File: config.mk
export PLATFORM = asap7
export DESIGN_NAME = interleaver_ram_ctrl
export DESIGN_NICKNAME = d
export VERILOG_FILES = /design/src/rtl/interleaver_ram_ctrl.sv
export SDC_FILE = /design/constraint.sdc
export NUM_CORES = 1
export LEC_CHECK = 0
export ABC_AREA = 1
export BUFFER_PORTS_ARGS = -buffer_cell BUFx2_ASAP7_75t_R
export CAP_MARGIN = 25
export CORE_MARGIN = 1
export CORE_UTILIZATION = 57
export CORNER = BC
export DETAILED_ROUTE_END_ITERATION = 12
export PLACE_DENSITY = 0.77
export SLEW_MARGIN = 40
export SYNTH_ARGS = -nofsm -noshare
export SYNTH_HDL_FRONTEND = slang
export SYNTH_SLANG_ARGS = --single-unit
File: constraint.sdc
# times in ps, capacitances in fF
create_clock -name i_clk -period 280 [get_ports i_clk]
set_input_delay 42 -clock i_clk [delete_from_list [all_inputs] [get_ports i_clk]]
set_output_delay 42 -clock i_clk [all_outputs]
set_load 2 [all_outputs]
File: src/rtl/interleaver_ram_ctrl.sv
// -----------------------------------------------------------------------------
// interleaver_ram_ctrl
// Convolutional (Forney) interleaver controller driving an external
// single-port synchronous delay RAM. Each accepted byte is routed to one of
// B branches in rotation. Branch 0 is passed straight through. Branch k > 0
// is delayed by M*k branch-k transfers. The delay comes from a per-branch
// circular region of the RAM that starts at base(k) = M*k*(k-1)/2. Each of
// these bytes takes two RAM cycles: it reads the oldest entry and then
// overwrites that entry with the new byte.
// A side tracker counts 204-byte packets in groups of 8. It flags a wrong
// sync byte: 0xB8 is expected at the start of packet 0, and 0x47 at the
// start of every other packet.
//
// Ports
//   i_clk, i_reset : clock and synchronous active-high reset
//   i_enable       : gates upstream acceptance only; a byte in flight completes
//   i_di_rdy/o_di_acpt/i_di     : upstream handshake and byte
//   o_do_rdy/i_do_acpt/o_do_data: downstream handshake and interleaved byte
//   o_ram_addr/o_ram_we/o_ram_wdata/i_ram_rdata : delay-RAM port (registered)
//   o_sync_err     : one-cycle pulse after a bad sync byte
// -----------------------------------------------------------------------------
module interleaver_ram_ctrl #(
  parameter int WIDTH  = 8,
  parameter int M      = 17,
  parameter int B      = 12,
  parameter int ADDR_W = 11
) (
  input  logic              i_clk,
  input  logic              i_reset,
  input  logic              i_enable,
  input  logic              i_di_rdy,
  output logic              o_di_acpt,
  input  logic [WIDTH-1:0]  i_di,
  output logic              o_do_rdy,
  input  logic              i_do_acpt,
  output logic [WIDTH-1:0]  o_do_data,
  output logic [ADDR_W-1:0] o_ram_addr,
  output logic              o_ram_we,
  output logic [WIDTH-1:0]  o_ram_wdata,
  input  logic [WIDTH-1:0]  i_ram_rdata,
  output logic              o_sync_err
);

  localparam int BR_W  = (B > 1) ? $clog2(B) : 1;
  // Largest pointer value is M*(B-1)-1, so clog2 of M*(B-1) is enough bits.
  localparam int PTR_W = (M * (B - 1) > 1) ? $clog2(M * (B - 1)) : 1;

  localparam logic [WIDTH-1:0] SYNC_P0 = WIDTH'(8'hB8);
  localparam logic [WIDTH-1:0] SYNC_PN = WIDTH'(8'h47);
  localparam logic [7:0]       BC_LAST = 8'd203;

  typedef enum logic [1:0] {
    ST_IDLE = 2'd0,
    ST_RD   = 2'd1,
    ST_WR   = 2'd2,
    ST_OUT  = 2'd3
  } state_t;

  state_t            r_state;
  logic [BR_W-1:0]   r_br;
  logic [BR_W-1:0]   r_cur_br;
  logic [WIDTH-1:0]  r_hold;
  logic [PTR_W-1:0]  r_ptr [B];
  logic              r_do_rdy;
  logic [WIDTH-1:0]  r_do_data;
  logic [ADDR_W-1:0] r_ram_addr;
  logic              r_ram_we;
  logic [WIDTH-1:0]  r_ram_wdata;
  logic [7:0]        r_bc;
  logic [2:0]        r_pc;
  logic              r_sync_err;

  logic              w_xfer;
  logic [WIDTH-1:0]  w_sync_exp;
  logic              w_sync_bad;

  // Start address of branch k's circular region: M*k*(k-1)/2.
  function automatic logic [ADDR_W-1:0] branch_base(input logic [BR_W-1:0] k);
    int kk;
    kk = int'(k);
    return ADDR_W'((M * kk * (kk - 1)) / 2);
  endfunction

  // Last valid pointer value of branch k (region length M*k).
  function automatic logic [PTR_W-1:0] ptr_last(input logic [BR_W-1:0] k);
    int kk;
    kk = int'(k);
    return PTR_W'(M * kk - 1);
  endfunction

  // Acceptance is forced low during reset so nothing transfers on a reset edge.
  assign o_di_acpt = (r_state == ST_IDLE) && i_enable && !i_reset;
  assign w_xfer    = i_di_rdy && o_di_acpt;

  // Expected sync byte for the current packet and the mismatch decision.
  always_comb begin
    w_sync_exp = SYNC_PN;
    w_sync_bad = 1'b0;
    if (r_pc == 3'd0) begin
      w_sync_exp = SYNC_P0;
    end else begin
      w_sync_exp = SYNC_PN;
    end
    if (w_xfer && (r_bc == 8'd0) && (i_di != w_sync_exp)) begin
      w_sync_bad = 1'b1;
    end else begin
      w_sync_bad = 1'b0;
    end
  end

  // Interleaver FSM: branch selection, RAM read/write sequencing, output hold.
  always_ff @(posedge i_clk) begin
    if (i_reset) begin
      r_state     <= ST_IDLE;
      r_br        <= '0;
      r_cur_br    <= '0;
      r_hold      <= '0;
      r_do_rdy    <= 1'b0;
      r_do_data   <= '0;
      r_ram_addr  <= '0;
      r_ram_we    <= 1'b0;
      r_ram_wdata <= '0;
      for (int i = 0; i < B; i++) begin
        r_ptr[i] <= '0;
      end
    end else begin
      case (r_state)
        ST_IDLE: begin
          if (w_xfer) begin
            r_br <= (r_br == BR_W'(B - 1)) ? '0 : r_br + 1'b1;
            if (r_br == '0) begin
              // Branch 0 has zero delay and never touches the RAM.
              r_do_data <= i_di;
              r_do_rdy  <= 1'b1;
              r_state   <= ST_OUT;
            end else begin
              r_hold     <= i_di;
              r_cur_br   <= r_br;
              r_ram_addr <= branch_base(r_br) + ADDR_W'(r_ptr[r_br]);
              r_ram_we   <= 1'b0;
              r_state    <= ST_RD;
            end
          end
        end
        ST_RD: begin
          // Same address: the read was sampled at this edge, so overwrite it now.
          r_ram_we    <= 1'b1;
          r_ram_wdata <= r_hold;
          r_state     <= ST_WR;
        end
        ST_WR: begin
          // i_ram_rdata still carries the pre-write contents read in RD.
          r_do_data <= i_ram_rdata;
          r_do_rdy  <= 1'b1;
          r_ram_we  <= 1'b0;
          r_ptr[r_cur_br] <= (r_ptr[r_cur_br] == ptr_last(r_cur_br)) ?
                             '0 : r_ptr[r_cur_br] + 1'b1;
          r_state   <= ST_OUT;
        end
        ST_OUT: begin
          if (i_do_acpt) begin
            r_do_rdy <= 1'b0;
            r_state  <= ST_IDLE;
          end
        end
        default: begin
          r_do_rdy <= 1'b0;
          r_ram_we <= 1'b0;
          r_state  <= ST_IDLE;
        end
      endcase
    end
  end

  // Packet/byte position tracking and sync error pulse; never resynchronises.
  always_ff @(posedge i_clk) begin
    if (i_reset) begin
      r_bc       <= 8'd0;
      r_pc       <= 3'd0;
      r_sync_err <= 1'b0;
    end else begin
      r_sync_err <= w_sync_bad;
      if (w_xfer) begin
        if (r_bc == BC_LAST) begin
          r_bc <= 8'd0;
          r_pc <= r_pc + 3'd1;
        end else begin
          r_bc <= r_bc + 8'd1;
        end
      end
    end
  end

  assign o_do_rdy    = r_do_rdy;
  assign o_do_data   = r_do_data;
  assign o_ram_addr  = r_ram_addr;
  assign o_ram_we    = r_ram_we;
  assign o_ram_wdata = r_ram_wdata;
  assign o_sync_err  = r_sync_err;

endmodule

* Word level (Yosys, flattened, before mapping)
Memory sizes are Yosys's and may differ from the RTL's. A register that Yosys moved wholly into a read port is not among the register bits.
Index checks and enable logic that the tools add are counted.
** Word-level totals
- Register bits after elaboration :: 59
- Memories :: 1
- Word-level logic and storage cells :: 89
- ROM bits :: 0
- Bits in writable memories :: 96
- Input bits :: 21
- Bits in latches :: 0
- Output and inout port bits :: 31
** Cells by class
- Shifts and indexed selects :: 0
- $lt $le $gt $ge :: 0
- Divide/modulo/power cells :: 0
- Muxes and demuxes :: 31
- Bitwise gates (word level) :: 2
- Multiply operators :: 3
- Add/sub/neg operators :: 8
- Reductions and logical operators :: 21
- Equal/unequal tests :: 11
** Memories
- r_ptr :: words 12, width 8, rd ports 2, clocked after memory_dff 2, write ports 12, line 63 : logic [PTR_W-1:0] r_ptr [B];
** Operators by type and width (number)
- two-way mux 8 bit :: 6
- two-way mux 4 bit :: 6
- adder 8 x 1 -> 8 bit, second input constant :: 2
- one-hot mux 8 bit (2 select lines) :: 1
- multiplier 10 x 5 -> 15 bit :: 1
- two-way mux 1 bit :: 12
- adder 11 x 1 -> 11 bit :: 1
- adder 11 x 8 -> 11 bit :: 1
- multiplier 5 x 4 -> 9 bit, first input constant :: 1
- AND reduction 3 bit :: 3
- == test 8 bit :: 1
- == test 8 bit, second input constant :: 1
- zero test 8 bit :: 1
- multiplier 5 x 4 -> 8 bit, first input constant :: 1
- != test 8 bit :: 1
- one-hot mux 2 bit (4 select lines) :: 1
- OR reduction 8 bit :: 1
- subtractor 8 x 1 -> 8 bit, second input constant :: 1
- two-way mux 2 bit :: 3
- != test 2 bit, second input constant :: 3
- one-hot mux 1 bit (3 select lines) :: 2
- AND reduction 2 bit :: 3
- nonzero test 3 bit :: 2
- logical AND 1 bit :: 5
- other kinds (15) :: 16

* Logic depth before layout (Yosys ltp)
Gate-level depths: netlist of the first run.
- Word-level depth :: 7
- Depth in mapped cells :: 17
- Depth with buffers taken out :: 15

* Worst setup path before layout of the first run
No wires, ideal clock.
- Path kind :: flip-flop to flip-flop
- Start :: register with a tool-made name
- End :: register r_ram_addr[8], in the netlist o_ram_addr[8]
- Setup time :: 15.2 ps
- Stages on the path, launching flop included :: 17
- Buffers on the path :: 3
- Required time :: 264.8 ps
- Slack :: -36.2 ps
- Period minus slack after synthesis :: 316.2 ps
- Arrival :: 301.0 ps
- Cell sequence :: DFFHQNx1 BUFx2 INVx1 BUFx2 BUFx3 OAI21x1 OAI21x1 OAI21x1 NOR2x1 NOR2x1 FAx1 INVx1 AOI21x1 AOI21x1 OAI21x1 XOR2x2 AOI21x1
** RTL lines
- end signal: assignment :: line 139 : r_ram_addr <= branch_base(r_br) + ADDR_W'(r_ptr[r_br]);
- end: declaration :: line 66 : logic [ADDR_W-1:0] r_ram_addr;

==> results of run 1 <==
==> sequential cells by signal (all words and copies together), names as in the netlist, 3 cells and up, named ones only <==
signal	count
o_do_data	8
o_ram_addr	11
o_ram_wdata	8
r_bc	8
r_br	4
r_cur_br	4
r_hold	8
r_pc	3
r_ptr	128
==> cell families (layout without fill, tap and decap cells) <==
logic type,count (synthesis),count (layout),synth area share
buffers and inverters,314,500,0.0937
adders and majority gates,1,1,0.00110
xor gates and xnor gates,20,20,0.0173
AOI/OAI and AO/OA,579,579,0.336
and+or+nand+nor,501,501,0.247
DFF,195,195,0.305
==> metrics by stage <==
step / total power [W] / cells / hold WS, ps / setup TNS (ps) / setup WS [ps]
after global placement: 0.00226 / 1851 / 35.4 / -1060 / -11.4
after detailed placement: 0.00227 / 1851 / 35.7 / -1642 / -16.5
after global routing: 0.00330 / 1928 / 0.0235 / -2333 / -28.0
after floorplan: 0.00204 / 1610 / 34.3 / -552 / -11.4
final: 0.00323 / 1928 / 4.13 / -1623 / -22.1
after CTS: 0.00321 / 1905 / 0.201 / -896 / -13.1
==> power groups by stage <==
stage,clock network [W],logic [W],registers [W]
after floorplan,0,0.000823,0.00121
after global placement,0,0.00104,0.00122
after detailed placement,0,0.00105,0.00122
after CTS,0.000955,0.00107,0.00118
after global routing,0.000985,0.00114,0.00118
final,0.000955,0.00110,0.00118
==> cells in the final DEF (no fill, tap or decap), types with 16 or more instances in the layout <==
master / Yosys / layout
OAI21x1: 200 / 200
DFFHQNx1: 195 / 191
AOI21x1: 148 / 148
AO21x1: 133 / 132
BUFx10: 0 / 16
AND3x1: 28 / 28
NAND2x1: 195 / 190
OR2x2: 43 / 43
NOR2x1: 124 / 122
INVx1: 220 / 217
BUFx2: 59 / 69
AND2x2: 71 / 71
BUFx3: 18 / 114
NAND3x1: 16 / 16
OA21x2: 89 / 89
BUFx6f: 8 / 45
==> layer usage <==
metal	GRT usage	vias up	wire, µm
M1	-	5540	-
M2	0.308	7768	1570
M3	0.285	892	2330
M4	0.0259	84	510
M5	0.0308	2	108
M6	0	0	3
M7	0	-	0
==> synthesized netlist by cell type, drive strengths merged <==
cell    number  area (µm²)
BUF         90        7.61
AO22         1       0.131
OA211        3       0.350
NAND3       16        2.57
OA21        89        9.08
OR4          5       0.510
OR2         43        3.76
AND3        28        2.45
XOR2        14        2.25
AND4         3       0.306
AO21       133        11.6
XNOR2        6       0.977
FA           1       0.204
AOI21      148        17.3
NOR3         6       0.962
NAND2      198        17.5
AND2        71        6.21
AND5         1       0.117
OR5          5       0.583
INV        224        9.86
NOR2       125        11.0
DFFHQN     195        56.9
OAI21      200        23.3
AOI211       5       0.875
==> area by class of cell <==
class,instances,area (µm²)
flip-flops and latches,195,56.9
repair buffers,244,25.0
multi-input cells,1101,113
fillers,1620,106
inverters,224,9.96
clock inverters,14,3.56
well taps,132,3.85
clock buffers,18,3.81
==> critical path, cell delays in order, from the launching register on <==
cell and delay (ps):
DFFHQNx2 48, BUFx6f 22, BUFx12f 18, BUFx12f 13, AO21x1 13, OA21x2 17
AOI21x1 9, OAI21x1 8, AND2x2 20, NOR2x1 9, OAI21x1 11, NOR2x1 15
NAND2x2 21, BUFx3 19, NAND2x2 10, BUFx6f 19, OAI21x1 10
==> final timing paths <==
kind | cells after the start | end | startpoint
worst min-delay path | 3 | r_hold[2]$_SDFFE_PP0P_ | i_di[2]
worst max-delay path | 16 | r_ptr[5][6]$_SDFFCE_PN0P_ | flip-flop
worst min register to register | 1 | o_ram_wdata[6]$_SDFFE_PP0P_ | o_ram_wdata[6]$_SDFFE_PP0P_
worst max register to register | 16 | r_ptr[5][6]$_SDFFCE_PN0P_ | flip-flop
==> repair_timing <==
action	4_1_cts	5_1_grt
endpoints found under the setup margin	125	135
hold buffers	15	1
endpoints found under the hold margin	14	1
setup buffers	5	20
cloned	2	3
pin swaps	13	13
resized for setup	17	36
==> run summary, run 1 <==
After detailed routing, the number of remaining DRC violations is 0. After routing the design area is 216 µm². For the finished layout, the period the worst path requires is 302 ps. The logs give 4 for the count of TritonRoute iterations in the first routing pass and 14.3k for the number of vias after detailed routing. After floorplanning, the core was divided into 66 placement rows. For the pin with the worst max-slew slack, the measured transition is 108 ps. Classification of the worst setup path: reg2reg.

Of all nets on the critical path, the largest fanout is 8. The count of nets left with antenna violations once routing finished came out at 0. The global-route wire length before repair came out at 6.82 mm. For the largest net degree at the start of global routing, the log shows 33. The average wire per cell in the routed design was 2.34 µm.

The H-tree was split into 4 levels. After synthesis, the mean cell area works out to 0.116 µm². The clock-pin slew on the worst setup and hold paths was 16 ps. The tree built by TritonCTS fans out to 195 sinks. The largest vdd supply drop came out at 7.48 mV. The run gives 334 ps as the required time of the critical path.

The checks that failed: setup timing. For the final hold violation count, the log shows 0. The logs give 0 for the number of max-slew violations in the final report and 2 for the deepest clock path buffer count. The data arrival at the endpoint of the critical path came out at 356 ps. The number of nets handed over by synthesis was 1,632. In this run the power spent charging and discharging nets is 0.00116 W. Synthesized flop and latch total: 195. The power per cell area came out at 15,000 nW/µm². The gate count after technology mapping was 1,610; the area added between synthesis and finish was 15.7%. TritonCTS built the clock tree. Portion of total power attributed to the clock network: 0.295.

Starting density of the core: 0.580. The remaining max-slew budget at the tightest pin was 0.662. The final layout contains routed wiring with a total length of 4.52 mm. The die is 20.1 µm tall.

The total CTS buffers is 17, and the core utilization of the finished layout is 0.671. Startpoint class of the critical path: a flip-flop. The tools report the global route total overflow as 0.

Static timing analysis puts the maximum clock frequency at 3.31 GHz. The violation count after the first detailed-route iteration is 188. Once placement finished, the instance area stood at 202 µm². The internal portion of the total power is 0.00208 W.

The overall track demand over capacity in global routing came out at 0.135. The detail-routed via count per cell was 7.41. The total core area came out at 321 µm². The floorplan step defined a die boundary enclosing 403 µm². Setup repair after global routing could not meet its margin everywhere.

Routability-driven placement finished with a final weighted congestion of 0.619. The capturing element type of the critical path is a flip-flop. The path class of the tightest hold or removal check is in2reg. The run finished, with violations left. The cell at the root of the clock tree was BUFx4. The tools report the share of total power in sequential cells as 0.365. The via count of the first global-routing pass was 13.1k. The share of power burned in combinational logic was 0.340; the leakage component of the power was 164 nW. The logs give 3.35 mm for the HPWL after detailed placement and 52 for the number of ports placed on the die boundary.

The number of input and output port buffers inserted is 51, and the fraction of the yosys area taken by sequential cells is 0.305. Synthesis instantiated 33 different standard cells from the library. Switching portion of total power: 0.358. For this run, the post-layout net count is 1,805. The share of the clock period used by the worst path is 1.08, and the number of warnings reported in the yosys synthesis log is 1. Max-cap violations in this run came to 0. The tools report the register-to-register setup slack as -22 ps.

The clock latency of the later-clocked register in the worst-skew pair is 68 ps, and the die outline width is 20.1 µm. The final worst-path setup slack is -22.1 ps. Setup violations remaining at the end of the flow were counted as 118. The fraction of final layout cells with drive strength greater than 1 works out to 0.292. 0 antenna diodes ended up in the layout. The tools report the worst clock skew as 5.57 ps. The cell area after technology mapping was 186 µm².
Note: power is estimated with default switching activity, not from simulation.
==> run 2, diff against run 1 <==
- CORE_UTILIZATION: 57 -> 65
- PLACE_DENSITY: 0.77 -> 0.83
- clock period: 280 -> 376 ps (I/O delays scaled with it)
==> run 2 against run 1 <==
  * Sequential power down 26%
  * Critical path depth down 2
  * Clock skew up 0.44 ps
  * First-iteration DRC count up 37%
  * Cell area down 8.4%
  * Routed wire length down 6.7%
  * Total power down 31%
  * The run now ends clean
  * Worst hold slack better by 2.1 ps
  * Maximum frequency down 19%
==> run summary, run 2 (same netlist as run 1, synthesis figures left out) <==
At the end of routability-driven placement, the weighted congestion stood at 0.603. The largest vdd supply drop was 5.34 mV. The remaining max-slew budget at the tightest pin came out at 0.461. Dividing the detail-routed wire length by the instance count gives 2.37 µm.

The deepest clock path buffer count is 2, and the worst clock skew is 6.00 ps. The clock-pin slew on the worst setup and hold paths was 15 ps. Leaving out fill and tap cells, the most frequent cell in the layout is INVx1. The setup path with the least slack is of type reg2reg.

Entering global routing, the biggest net connects 57 pins. The number of vias after detailed routing is 13.8k, and the total core area is 283 µm². For this design the ratio of total power to cell area is 11,300 nW/µm².

The number of max-slew violations in the final report was 0. The run gives 4 as the count of TritonRoute iterations in the first routing pass. After clock tree synthesis, the repair step resized 0 gates. Setup violations remaining at the end of the flow were counted as 0.

The run gives 3.74 ps as the final worst-path setup slack. Pin placement for this block handled 52 I/O pins. The die covers 358 µm². The share of the clock period used by the worst path is 0.990, and the clock latency of the later-clocked register in the worst-skew pair is 67 ps. The area added between synthesis and finish is 5.97%. Input and output buffers added on the ports amount to 51. Summed over all layers, the global routing overflow is 0. Global-route wire length before repair: 6.65 mm.

In this run the horizontal extent of the chip is 18.9 µm. Of all nets on the critical path, the largest fanout is 53. The worst min-delay path startpoint is i_di[7]. The flow ran to the end, and the final reports show no timing, DRC or antenna violations. The detail-routed via count per cell is 7.76. For this block, the initial DRC count from the detailed router was 258. r_ptr holds more flip-flops than any other register. After the last flow step, the layout net total stands at 1,664.

The sink count of the clock tree is 195. The tools report the capturing element type of the critical path as a flip-flop. Setup slack on the worst reg-to-reg path comes out at 4 ps. The number of max-capacitance violations reported is 0.

The class of the most critical hold timing path is in2reg. The worst slack at placement came out at 46.0 ps. The number of design rule violations left after detail routing is 0. The initialized floorplan defines 62 standard-cell rows. In the layout the commonest cells are INVx1, OAI21x1, NAND2x1. The required time of the critical path was 427 ps; the HPWL after detailed placement was 3.09 mm. Once detail routing completed, the nets flagged for antenna violations numbered 0. Along the worst hold path, the cell count comes to 2. The via count of the first global-routing pass is 12.8k, and the antenna diode instance count is 0. The fraction of final layout cells with drive strength greater than 1 was 0.224; the number of fillers in the final layout was 1,465. The CTS H-tree depth was 4; the total CTS buffers was 17.

Setup repair after global routing left no endpoint under its margin. The data arrival at the endpoint of the critical path was 424 ps; the actual transition at the worst max-transition pin was 173 ps. The tools report the startpoint class of the critical path as a flip-flop. The tools report the end point of the worst hold path as r_hold[7]$_SDFFE_PP0P_.

The cell at the root of the clock tree is BUFx4. Summed over all failing endpoints, the final setup total negative slack is 0 ps. The final hold violation count is 0.

The register with the most flip-flops in the layout has 128 of them. Final critical-path required period: 372 ps. In this run the critical register-to-register path is captured at r_ptr[2][4]$_SDFFCE_PN0P_. In this run the static leakage power is 136 nW. For this run, the top clock speed supported by timing is 2.69 GHz. The starting density of the core was 0.659; the number of hold buffers added after cts was 0.

The path depth of the worst reg2reg path was 14; the overall track demand over capacity in global routing was 0.144. The total routed wirelength is 4.22 mm. The die is 18.9 µm tall.

The number of setup buffers added after CTS is 0. TritonCTS built the clock tree.
==> run 2: changes by cell type in the layout (fill, tap and decap cells not counted), sizes merged <==
cell and delta:
INV +2, CKINVDC -2, BUF -141
==> run 2: routing by layer <==
layer | up-vias | global-route usage | wire length, µm
M1 | 5259 | - | -
M2 | 7485 | 0.328 | 1420
M3 | 966 | 0.315 | 2210
M4 | 92 | 0.0267 | 505
M5 | 0 | 0.0265 | 82
M6 | 0 | 0 | 0
M7 | - | 0 | 0
==> run 2: per-stage QoR <==
stage / area [µm²] / power (W) / util / hold slack [ps] / cells
finish: 198 / 0.00223 / 0.698 / 6.18 / 1779
global route: 198 / 0.00228 / 0.698 / 3.00 / 1779
CTS: 198 / 0.00223 / 0.698 / 4.20 / 1779
detailed placement: 191 / 0.00162 / 0.676 / 35.6 / 1747
global placement: 191 / 0.00161 / 0.676 / 35.1 / 1747
floorplan: 186 / 0.00151 / - / 34.3 / 1610
==> run 2: worst max path at each step <==
stage | slack, ps | endpoint
after global routing | 10 | r_ptr[2][4]$_SDFFCE_PN0P_
after floorplan | 60 | o_ram_addr[8]$_SDFFE_PP0P_
after detailed placement | 46 | o_ram_addr[8]$_SDFFE_PP0P_
after global placement | 54 | o_ram_addr[8]$_SDFFE_PP0P_
after CTS | 46 | o_ram_addr[8]$_SDFFE_PP0P_
final | 4 | r_ptr[2][4]$_SDFFCE_PN0P_
==> run 2: final cells by class <==
class	instances	area (µm²)	area share
clock buffer	18	3.44	0.0174
clock inverter	14	2.84	0.0144
inverter	224	9.87	0.0500
multi-input combinational	1101	112	0.567
sequential	195	56.9	0.288
tap	124	3.62	0.0183
timing repair buffer	103	8.79	0.0445
==> run 2: critical path: stages, from the launching register on <==
cell,delay [ps]
DFFHQNx2,47
INVx2,7
BUFx6f,18
OA21x2,41
OA21x2,14
NOR2x1,13
NOR2x1,14
NOR2x1,17
XNOR2x2,29
OAI21x1,6
NOR2x1,13
NAND2x2,24
NAND2x1,9
BUFx3,29
OAI21x1,14
==> run 2: report_power, final <==
group          internal [W]  total, W  switching (W)
combinational      0.000283  0.000715       0.000432
sequential         0.000854  0.000879      0.0000252
clock              0.000290  0.000639       0.000348
total               0.00143   0.00223       0.000805
